==> config.mk <==
export PLATFORM = asap7
export DESIGN_NAME = button_conditioner
export DESIGN_NICKNAME = d
export VERILOG_FILES = /design/src/rtl/button_conditioner.sv
export SDC_FILE = /design/constraint.sdc
export NUM_CORES = 1
export LEC_CHECK = 0
export BUFFER_PORTS_ARGS = -buffer_cell BUFx2_ASAP7_75t_R
export CORE_MARGIN = 2
export CORE_UTILIZATION = 46
export CORNER = BC
export DETAILED_ROUTE_END_ITERATION = 8
export GPL_ROUTABILITY_DRIVEN = 0
export PLACE_DENSITY_LB_ADDON = 0.1
export SETUP_SLACK_MARGIN = 20.0
export SLEW_MARGIN = 20
export SYNTH_ARGS = -nofsm -noshare
export SYNTH_HDL_FRONTEND = slang
export SYNTH_SLANG_ARGS = --single-unit
==> constraint.sdc <==
# times in ps, capacitances in fF
create_clock -name CLK -period 450 [get_ports CLK]
set_clock_uncertainty 15 [all_clocks]
set_input_delay 90 -clock CLK [delete_from_list [all_inputs] [get_ports CLK]]
set_output_delay 90 -clock CLK [all_outputs]
set_load 2 [all_outputs]
==> src/rtl/button_conditioner.sv <==
// Front end for the three-floor elevator controller: synchronises and
// debounces six raw push-buttons (three in-car, three hall), converts each
// accepted press into a single-cycle pulse, and keeps a per-floor request
// lamp lit until the car stands at that floor with the door open.
//
// Channel packing used throughout: bits [2:0] are the in-car buttons for
// floors 1..3, and bits [5:3] are the hall buttons for floors 1..3.
module button_conditioner #(
  parameter int DEBOUNCE_CYCLES = 20,
  parameter int CNT_W           = 8
) (
  input  logic       CLK,
  input  logic       RST,
  input  logic [3:1] rawInButtons,
  input  logic [3:1] rawOutButtons,
  input  logic [3:1] currentFloor,
  input  logic       doorState,
  output logic [3:1] inDoorButtons,
  output logic [3:1] outDoorButtons,
  output logic [3:1] requestLamps,
  output logic       anyPress
);

  // Counter value at which a persistent mismatch is accepted as a new level.
  localparam logic [CNT_W-1:0] CNT_LAST = CNT_W'(DEBOUNCE_CYCLES - 1);

  logic [5:0]       raw;
  logic [5:0]       s1;
  logic [5:0]       s2;
  logic [5:0]       stable;
  logic [5:0]       accept;
  logic [5:0]       pulse;
  logic [CNT_W-1:0] cnt [6];
  logic [2:0]       lamps;
  logic [2:0]       floor_hit;
  logic [2:0]       lamp_set;
  logic [2:0]       lamp_clr;

  assign raw = {rawOutButtons, rawInButtons};

  // Flag channels whose synchronised level has disagreed long enough to be taken.
  always_comb begin
    accept = '0;
    for (int i = 0; i < 6; i++) begin
      accept[i] = (s2[i] != stable[i]) && (cnt[i] == CNT_LAST);
    end
  end

  // Only an exact one-hot floor code can clear a lamp; anything else clears nothing.
  assign floor_hit = {currentFloor == 3'b100, currentFloor == 3'b010, currentFloor == 3'b001};
  assign lamp_clr  = {3{doorState}} & floor_hit;
  assign lamp_set  = pulse[2:0] | pulse[5:3];

  // Two-flop synchroniser for the asynchronous button inputs.
  always_ff @(posedge CLK or negedge RST) begin
    if (!RST) begin
      s1 <= '0;
      s2 <= '0;
    end else begin
      s1 <= raw;
      s2 <= s1;
    end
  end

  // Debounce: count consecutive mismatching cycles, any matching cycle restarts the count.
  always_ff @(posedge CLK or negedge RST) begin
    if (!RST) begin
      stable <= '0;
      for (int i = 0; i < 6; i++) begin
        cnt[i] <= '0;
      end
    end else begin
      for (int i = 0; i < 6; i++) begin
        if (s2[i] == stable[i]) begin
          cnt[i] <= '0;
        end else if (accept[i]) begin
          stable[i] <= s2[i];
          cnt[i]    <= '0;
        end else begin
          cnt[i] <= cnt[i] + CNT_W'(1);
        end
      end
    end
  end

  // Press pulse: high for the one cycle following an accepted 0->1 level; releases give nothing.
  always_ff @(posedge CLK or negedge RST) begin
    if (!RST) begin
      pulse <= '0;
    end else begin
      pulse <= accept & s2;
    end
  end

  // Request lamps: a press lights its floor, door open at that floor clears it, clear wins.
  always_ff @(posedge CLK or negedge RST) begin
    if (!RST) begin
      lamps <= '0;
    end else begin
      lamps <= (lamps | lamp_set) & ~lamp_clr;
    end
  end

  assign inDoorButtons  = pulse[2:0];
  assign outDoorButtons = pulse[5:3];
  assign requestLamps   = lamps;
  assign anyPress       = |pulse;

endmodule

==> results of run 1 <==
==> through the flow <==
step / total power, mW / instance area, um^2 / setup slack, ps / hold WS [ps] / util, %
finish: 0.373 / 57.4 / 188 / 12.7 / 56.6
global route: 0.387 / 57.4 / 179 / 12.9 / 56.6
CTS: 0.374 / 56.8 / 184 / 13.3 / 56.0
detailed placement: 0.212 / 55.1 / 239 / 16.2 / 54.4
global placement: 0.211 / 55.1 / 241 / 16.1 / 54.4
floorplan: 0.201 / 51.5 / 255 / 15.8 / -
==> metal layers <==
metal	global-route usage, %	vias up
M7	0	-
M6	0	0
M5	1.86	0
M4	1.74	17
M3	7.84	101
M2	10.5	1648
M1	-	1093
==> flip-flops by register name (all words and copies together), names as in the netlist <==
signal and flops:
cnt 48, pulse 6, s1 6, s2 6
stable 6, requestLamps 3
==> worst reg2reg max path, stage delays in order (launching register included) <==
cell and delay, ps:
DFFASRHQNx1 55, OR4x1 42, OR4x1 34, XOR2x2 27, AND2x4 13
==> worst min-delay path by stage <==
stage / startpoint / to / slack (ps) / depth (start not counted)
3_5_place_dp: s1[2]$_DFF_PN0_ / s2[2]$_DFF_PN0_ / 16 / 1
2_1_floorplan: s1[0]$_DFF_PN0_ / s2[0]$_DFF_PN0_ / 16 / 1
4_1_cts: s1[4]$_DFF_PN0_ / s2[4]$_DFF_PN0_ / 13 / 1
6_report: s1[4]$_DFF_PN0_ / s2[4]$_DFF_PN0_ / 13 / 1
5_1_grt: s1[4]$_DFF_PN0_ / s2[4]$_DFF_PN0_ / 13 / 1
3_3_place_gp: s1[4]$_DFF_PN0_ / s2[4]$_DFF_PN0_ / 16 / 1
==> cell type report <==
cell class	count	area [um^2]
tap	74	2.16
timing repair buffer	23	2.17
sequential	75	28.4
fill	560	44.0
tie	75	3.28
inverter	33	1.44
multi-input combinational	185	18.3
clock buffer	13	1.43
clock inverter	2	0.190
==> placed cells by master, fill, tap and decap left out <==
master / instances
BUFx12: 3
OR5x1: 11
BUFx16f: 2
OA33x2: 1
AO33x2: 2
TIEHIx1: 75
INVx5: 1
OA21x2: 6
AND4x1: 2
OR2x2: 16
INVx4: 1
XOR2x2: 19
AND3x1: 30
OR3x1: 12
AND2x2: 23
NAND2x1: 53
OR4x1: 2
INVx1: 33
NOR2x1: 6
OAI21x1: 1
AND2x4: 1
DFFASRHQNx1: 75
BUFx2: 31
==> logic make-up after synthesis <==
logic type / after synthesis / share of synthesized area (%)
DFF: 75 / 59.0
xor gates and xnor gates: 19 / 6.32
and+or+nand+nor: 156 / 29.2
other: 1 / 0.0907
AOI/OAI and AO/OA: 10 / 2.42
buffers and inverters: 33 / 2.99
==> power by group <==
group / switching [mW] / total, mW / leakage, nW / internal, mW
clock network: 0.0865 / 0.164 / 1.27 / 0.0777
registers: 0.00777 / 0.169 / 7.84 / 0.162
logic: 0.0209 / 0.0394 / 16.2 / 0.0184
total: 0.115 / 0.373 / 25.3 / 0.258
==> out/qor.yml, run 1 <==
status: "finished, final reports clean"
dr_total_vias: 2859
areaGrowthSynthToFinish_pct: 19.1
fin_cells: 480
avgSynthCellArea_um2: 0.164
cpPeakStageDelay_ps: 49
synth.area.top_cells: "DFFASRHQNx1 (59%), NAND2x1 (9.6%), XOR2x2 (6.3%), AND3x1 (5.4%), AND2x2 (4.2%)"
critPathCapture: "anyPress"
track_usage_pct: 4.43
dieArea_um2: 203
drive_above_1_share_pct: 26.1
grt_pass1_wl_um: 1160
ant_nets: 0
core-area_um2: 101
start_util_pct: 47.5
die_height_um: 14.2
syn_inst: 294
ctsHtreeMaxLevel: 3
drc: 0
worstPathRequired_ps: 345
clock_path_buffers: 2
end_kind: "primary output"
cts_tree: "built"
r2r-end: "cnt[47]$_DFF_PN0_"
p_leak_nw: 25.3
grt_overflow: 0
hold_class: "flop to flop"
timing.setup.tns_ps: 0
grt_setup_unrepaired: "false"
drtPass1Iterations: 3
wl_m2_um: 306
clk_latency_ps: 47
yosys-top-cells-count: "DFFASRHQNx1 (75), NAND2x1 (53), INVx1 (33), AND3x1 (30), AND2x2 (23)"
first_global_vias: 2565
final_nets: 414
ioPinCount: 22
r2r_cells: 4
cp_top_family: "flip-flops"
clkTransAtPathRegs_ps: 28
ir_drop_mv: 1.77
drt_iter0_drc: 56
path_cells: "AND4x1 > AND3x1 > INVx1 > BUFx2"
setup_viol: 0
grt_max_degree: 76
cts_hold_buf: 0
numCtsBuffers: 9
synth-seq-cells: 75
cp-start-kind: "flop"
yosysTopAreaCell: "DFFASRHQNx1"
antenna_cells: 0
cp_num_buf_inv: 2
post-route-period-util_pct: 58.3
wl_m3_um: 317
postCtsSetupRepairBufs: 0
dp.cells: 463
synth_async_sr_flop_share_pct: 100
vias_per_cell: 5.96
dp_hpwl_um: 496
crit_slowest_cell: "DFFASRHQNx1"
cts_resized: 0
rows: 37
synth_cell_types: 18
synth-warning-count: 1
worst_pin_slew_ps: 66.6
post_drt_wl_per_cell_um: 1.45
slew_headroom_pct: 79.2
finalHoldViolCount: 0
port_buffers: 21
finalWirelength_um: 698
crit_fanout: 3
top_layer: "M5"
seq_area_frac_synth_pct: 59.0
r2r_slack_ps: 252
worstPathArrival_ps: 157
cap_violations: 0
slew_viol_final: 0
finalCriticalPeriod_ps: 262
crit_start: "pulse[0]$_DFF_PN0_"
synth_top_area_share_pct: 59.0
synth.most_common_cell: "DFFASRHQNx1"
path_class: "flop to primary output"
syn-cell-area_um2: 48.2
wl_m4_um: 55
r2r-start: "cnt[40]$_DFF_PN0_"
die_width_um: 14.2
p_per_area_nw_per_um2: 6500
synth_ff_type: "DFFASRHQNx1"
cts_root_buf: "BUFx2"
crit_cells: 4
cts.sinks: 75
clock.fmax_mhz: 3810
(Power assumes the default switching activity.)
==> run 2, diff against run 1 <==
--- a/config.mk
+++ b/config.mk
@@ -5,6 +5,7 @@
 export SDC_FILE = /design/constraint.sdc
 export NUM_CORES = 1
 export LEC_CHECK = 0
+export ABC_AREA = 1
 export BUFFER_PORTS_ARGS = -buffer_cell BUFx2_ASAP7_75t_R
 export CORE_MARGIN = 2
 export CORE_UTILIZATION = 46
==> constraint.sdc (replaced) <==
# times in ps, capacitances in fF
create_clock -name CLK -period 220 [get_ports CLK]
set_clock_uncertainty 15 [all_clocks]
set_input_delay 44 -clock CLK [delete_from_list [all_inputs] [get_ports CLK]]
set_output_delay 44 -clock CLK [all_outputs]
set_load 2 [all_outputs]
==> out/qor.yml, run 2 <==
status: "finished, final reports clean"
synth_ff_type: "DFFASRHQNx1"
drive_above_1_share_pct: 25.7  # -0.41 points
cp_num_buf_inv: 1  # -1
worst_pin_slew_ps: 79.6  # +13.0 ps
drtPass1Iterations: 3  # unchanged
finalWirelength_um: 823  # +18%
regMostFlops: "cnt"
path_class: "flop to primary output"
timing.setup.tns_ps: 0  # unchanged
slew_viol_final: 0  # unchanged
dieArea_um2: 228  # +13%
track_usage_pct: 4.75  # +0.33 points
hold_class: "primary input to async pin"
post-route-period-util_pct: 93.4
synth_cell_types: 26  # +8
grt_setup_unrepaired: "true"
finalCriticalPeriod_ps: 206
port_buffers: 21  # unchanged
clkTransAtPathRegs_ps: 17  # -11 ps
place_ws_ps: 62.0  # -177 ps
clock.fmax_mhz: 4870
grt_pass1_wl_um: 1430  # +23%
layout_common_cells: "DFFASRHQNx1 (75), TIEHIx1 (75), INVx1 (49), NOR2x1 (49), NAND2x1 (49)"
finalHoldViolCount: 0  # unchanged
end_kind: "primary output"
cp-start-kind: "flop"
clk_latency_ps: 46  # about the same
synth_async_sr_flop_share_pct: 100  # unchanged
core-area_um2: 119  # +17%
cp_top_family: "flip-flops"
synth.area.top_cells: "DFFASRHQNx1 (50%), NAND2x1 (7.5%), NOR2x1 (7.5%), OAI21x1 (4.1%), INVx1 (3.8%)"
cts_tree: "built"
cts_resized: 0  # unchanged
largest_reg_flops: 48  # unchanged
drc: 0  # unchanged
cap_violations: 0  # unchanged
setup_viol: 0  # unchanged
grt_max_degree: 23  # -70%
slew_headroom_pct: 75.1  # -4.1 points
vias_per_cell: 5.64  # -5.3%
ctsHtreeMaxLevel: 3  # unchanged
synth-warning-count: 1  # unchanged
drt_iter0_drc: 83  # +48%
final_util_pct: 56.7  # about the same
nFillCells: 615  # +9.8%
areaGrowthSynthToFinish_pct: 18.6
syn-cell-area_um2: 56.8  # +18%
p_leak_nw: 31.2  # +23%
first_global_vias: 3193  # +24%
seq_area_frac_synth_pct: 50.0  # -8.9 points
dp_hpwl_um: 626  # +26%
ioPinCount: 22  # unchanged
synth.most_common_cell: "DFFASRHQNx1"
synth-seq-cells: 75  # unchanged
layout_setup_ws_ps: 14.5  # -173 ps
yosysTopAreaCell: "DFFASRHQNx1"
start_util_pct: 47.8  # +0.22 points
final_nets: 510  # +23%
syn_inst: 373  # +27%
p_per_area_nw_per_um2: 12400  # +91%
clock_path_buffers: 2  # unchanged
crit_slowest_cell: "DFFASRHQNx1"
cts_root_buf: "BUFx4"
fin_cells: 582  # +21%
ant_nets: 0  # unchanged
dp.cells: 550  # +19%
avgSynthCellArea_um2: 0.152  # -7.1%
ir_drop_mv: 5.42  # +210%
post_drt_wl_per_cell_um: 1.41  # -2.8%
worstPathArrival_ps: 147  # -11 ps
dr_total_vias: 3282  # +15%
die_width_um: 15.1  # +6.1%
worstPathRequired_ps: 161  # -184 ps
path_cells: "NAND2x1 > OR4x1 > BUFx2"
cts.sinks: 75  # unchanged
grt_overflow: 0  # unchanged
synth_top_area_share_pct: 50.0  # -8.9 points
antenna_cells: 0  # unchanged
rows: 40  # +8.1%
die_height_um: 15.1  # +6.1%
numCtsBuffers: 9  # unchanged
cpPeakStageDelay_ps: 46  # -3 ps
yosys-top-cells-count: "DFFASRHQNx1 (75), INVx1 (49), NAND2x1 (49), NOR2x1 (49), OAI21x1 (20)"
crit_fanout: 2  # -1
hold_slack_ps: 2.20  # -10.5 ps
run 2: cell families after synthesis:
group | count (synthesis) | share of synthesized area, %
buffers and inverters | 61 | 5.44
other | 1 | 0.0770
flip-flops | 75 | 50.0
AND/OR/NAND/NOR | 172 | 30.2
XOR/XNOR | 18 | 5.29
AO/OA/AOI/OAI | 46 | 9.01
run 2: worst paths after layout:
kind	to	start	slack (ps)	cells after the start
max in group asynchronous	cnt[3]$_DFF_PN0_	RST	129	3
min	cnt[19]$_DFF_PN0_	RST	2	2
min in group CLK	s1[3]$_DFF_PN0_	rawOutButtons[1]	3	3
max reg2reg	cnt[6]$_DFF_PN0_	cnt[0]$_DFF_PN0_	58	5
min reg2reg	s2[4]$_DFF_PN0_	s1[4]$_DFF_PN0_	15	1
max	anyPress	pulse[5]$_DFF_PN0_	14	3
run 2: timing repair:
item | 4_1_cts | 5_1_grt
hold buffers | 14 | 1
endpoints found under the setup margin | 1 | 1
pin swaps | 1 | 1
setup buffers | 1 | 1
endpoints found under the hold margin | 26 | 1
run 2: worst register-to-register path, stage by stage, from the launching register on:
cell and delay, ps:
DFFASRHQNx1 53, NOR2x2 23, NAND2x2 17, NOR2x1 16, NOR2x1 11, AND2x4 14
run 2: power breakdown:
group	switching [mW]	leakage, nW	total [mW]	internal (mW)
registers	0.0162	7.84	0.346	0.330
clock network	0.168	1.64	0.393	0.225
logic	0.0601	21.7	0.0975	0.0374
total	0.244	31.2	0.837	0.592
run 2: cell type report:
type	count	area (um^2)	area share [%]
tie	75	3.28	4.87
tap	80	2.33	3.46
timing repair buffer	41	3.18	4.72
multi-input combinational	236	25.3	37.5
clock buffer	15	1.98	2.94
sequential	75	28.4	42.2
inverter	60	2.95	4.37
run 2: per-layer routing:
metal / track usage [%] / wire length (um) / vias up
M7: 0 / 0 / -
M6: 0 / 0 / 0
M5: 2.05 / 34 / 0
M4: 1.72 / 48 / 30
M3: 9.00 / 400 / 100
M2: 10.6 / 339 / 1848
M1: - / - / 1304
run 2: per-stage QoR:
stage          total power, mW  area (um^2)
2_1_floorplan            0.423         60.1
3_3_place_gp             0.446         64.2
3_5_place_dp             0.447         64.2
4_1_cts                  0.846         67.2
5_1_grt                  0.871         67.4
6_report                 0.837         67.4
==> run 3, diff against run 2 <==
--- a/config.mk
+++ b/config.mk
@@ -12,7 +12,7 @@
 export CORNER = BC
 export DETAILED_ROUTE_END_ITERATION = 8
 export GPL_ROUTABILITY_DRIVEN = 0
-export PLACE_DENSITY_LB_ADDON = 0.1
+export PLACE_DENSITY = 0.67
 export SETUP_SLACK_MARGIN = 20.0
 export SLEW_MARGIN = 20
 export SYNTH_ARGS = -nofsm -noshare
==> out/qor.yml, run 3 (synthesis gave the netlist of run 2 again) <==
status: "finished, final reports clean"
setup_viol: 0  # unchanged
post-route-period-util_pct: 93.2  # -0.27 points
grtUsagem2_pct: 10.1  # -0.50 points
path_class: "flop to primary output"
clkTransAtPathRegs_ps: 17  # about the same
p_int_uw: 500  # -16%
areaGrowthSynthToFinish_pct: 17.4
slew_headroom_pct: 65.5  # -9.7 points
drc: 0  # unchanged
track_usage_pct: 4.55  # -0.21 points
hold_class: "primary input to flop"
worstPathRequired_ps: 161  # about the same
drtPass1Iterations: 2  # -1
die_height_um: 15.1  # unchanged
die_width_um: 15.1  # unchanged
crit_fanout: 2  # unchanged
finalWirelength_um: 802  # -2.6%
nFillCells: 662  # +7.6%
clk_latency_ps: 46  # about the same
p_comb_share_pct: 12.7  # +1.0 points
core-area_um2: 119  # unchanged
timing.setup.tns_ps: 0  # unchanged
grt_busiest_layer: "M2"
clock.fmax_mhz: 4880  # +0.29%
dieArea_um2: 228  # unchanged
ctsHtreeMaxLevel: 3  # unchanged
post_drt_wl_per_cell_um: 1.38  # -2.2%
start_util_pct: 47.8  # unchanged
p_per_area_nw_per_um2: 11300  # -8.6%
cp-start-kind: "flop"
grt_pass1_wl_um: 1390  # -3.0%
ir_drop_mv: 4.40  # -19%
dr_total_vias: 3301  # +0.58%
slew_viol_final: 0  # unchanged
port_buffers: 21  # unchanged
rows: 40  # unchanged
finalHoldViolCount: 0  # unchanged
layout_common_cells: "DFFASRHQNx1 (75), TIEHIx1 (75), INVx1 (49), NOR2x1 (49), NAND2x1 (49)"
switching_share_pct: 33.9  # +4.7 points
final_util_pct: 56.1  # -0.60 points
ant_nets: 0  # unchanged
regMostFlops: "cnt"
cts_root_buf: "BUFx4"
cap_violations: 0  # unchanged
grtUsagem4_pct: 1.36  # -0.36 points
antenna_cells: 0  # unchanged
first_global_vias: 3128  # -2.0%
worstPathArrival_ps: 146  # about the same
p_leak_nw: 30.5  # -2.3%
grt_overflow: 0  # unchanged
clock_path_buffers: 2  # unchanged
largest_reg_flops: 48  # unchanged
pwr-share-seq_pct: 45.7  # +4.4 points
worst_pin_slew_ps: 111  # +30.9 ps
cts.sinks: 75  # unchanged
numCtsBuffers: 9  # unchanged
dp_hpwl_um: 624  # -0.27%
end_kind: "primary output"
cts_tree: "built"
drt_iter0_drc: 76  # -8.4%
cts_resized: 0  # unchanged
min_path_cells: 3
vias_per_cell: 5.69  # +0.93%
p_clk_share_pct: 41.7  # -5.3 points
finalCriticalPeriod_ps: 205  # -0.599 ps
final_nets: 508  # -0.39%
ioPinCount: 22  # unchanged
r2r_cells: 5  # unchanged
grt_max_degree: 54  # +130%
p_sw_uw: 256  # +4.8%
grt_setup_unrepaired: "true"
drive_above_1_share_pct: 25.4  # -0.30 points
grt.m3_usage_pct: 8.94  # -0.065 points
[run 3: cell count changes in the layout (fill, tap and decap cells not counted)]
cell    previous run  this run
INVx5              0         1
BUFx2             37        36
INVx3              7        10
BUFx8              3         1
BUFx6f             2         1
BUFx12             2         0
[run 3: final timing paths]
| kind | startpoint | end | slack, ps |
|---|---|---|---|
| min in group asynchronous | RST | cnt[15]$_DFF_PN0_ | 6 |
| max in group asynchronous | RST | cnt[40]$_DFF_PN0_ | 149 |
| max reg2reg | cnt[24]$_DFF_PN0_ | cnt[30]$_DFF_PN0_ | 60 |
| min reg2reg | s1[3]$_DFF_PN0_ | s2[3]$_DFF_PN0_ | 15 |
| max | pulse[3]$_DFF_PN0_ | anyPress | 15 |
| min | rawInButtons[1] | s1[0]$_DFF_PN0_ | 3 |
[run 3: what timing repair did]
action / CTS / global route
hold buffers: 14 / 0
pin swaps: 1 / 0
hold endpoints to repair: 23 / 0
setup buffers: 2 / 0
setup endpoints to repair: 1 / 1
[run 3: per-layer routing]
layer / vias to the layer above / wire length [um] / part of all wire, %
M4: 36 / 41 / 5.1
M7: - / 0 / 0
M2: 1861 / 327 / 41
M5: 0 / 28 / 3.5
M6: 0 / 0 / 0
M1: 1303 / - / -
M3: 101 / 404 / 50
[run 3: critical path: stages, from the launching register on]
cell and delay (ps):
DFFASRHQNx1 46, NAND2x1 12, OR4x1 24, BUFx2 16
[run 3: power groups by stage]
stage	combinational, mW	sequential, mW	clock [mW]
2_1_floorplan	0.0699	0.353	0
3_3_place_gp	0.0898	0.355	0
3_5_place_dp	0.0905	0.355	0
4_1_cts	0.0960	0.346	0.321
5_1_grt	0.102	0.346	0.336
6_report	0.0958	0.346	0.315
[run 3: metrics by stage]
step,instance area (um^2),power [mW],hold slack (ps),cells,setup slack (ps)
finish,66.7,0.756,3.27,580,15.1
global route,66.7,0.784,0.257,580,9.29
CTS,66.7,0.763,1.45,580,12.0
detailed placement,64.0,0.445,16.2,549,62.4
global placement,64.0,0.444,16.2,549,62.6
floorplan,60.1,0.423,12.1,447,67.2
[run 3: cell type report]
cell class | instances | area [um^2] | share of cell area [%]
inverters | 60 | 2.95 | 4.42
repair buffers | 39 | 2.96 | 4.44
tie cells | 75 | 3.28 | 4.92
clock buffers | 11 | 1.17 | 1.75
multi-input cells | 236 | 25.3 | 37.9
clock inverters | 4 | 0.321 | 0.481
well taps | 80 | 2.33 | 3.50
flip-flops and latches | 75 | 28.4 | 42.6
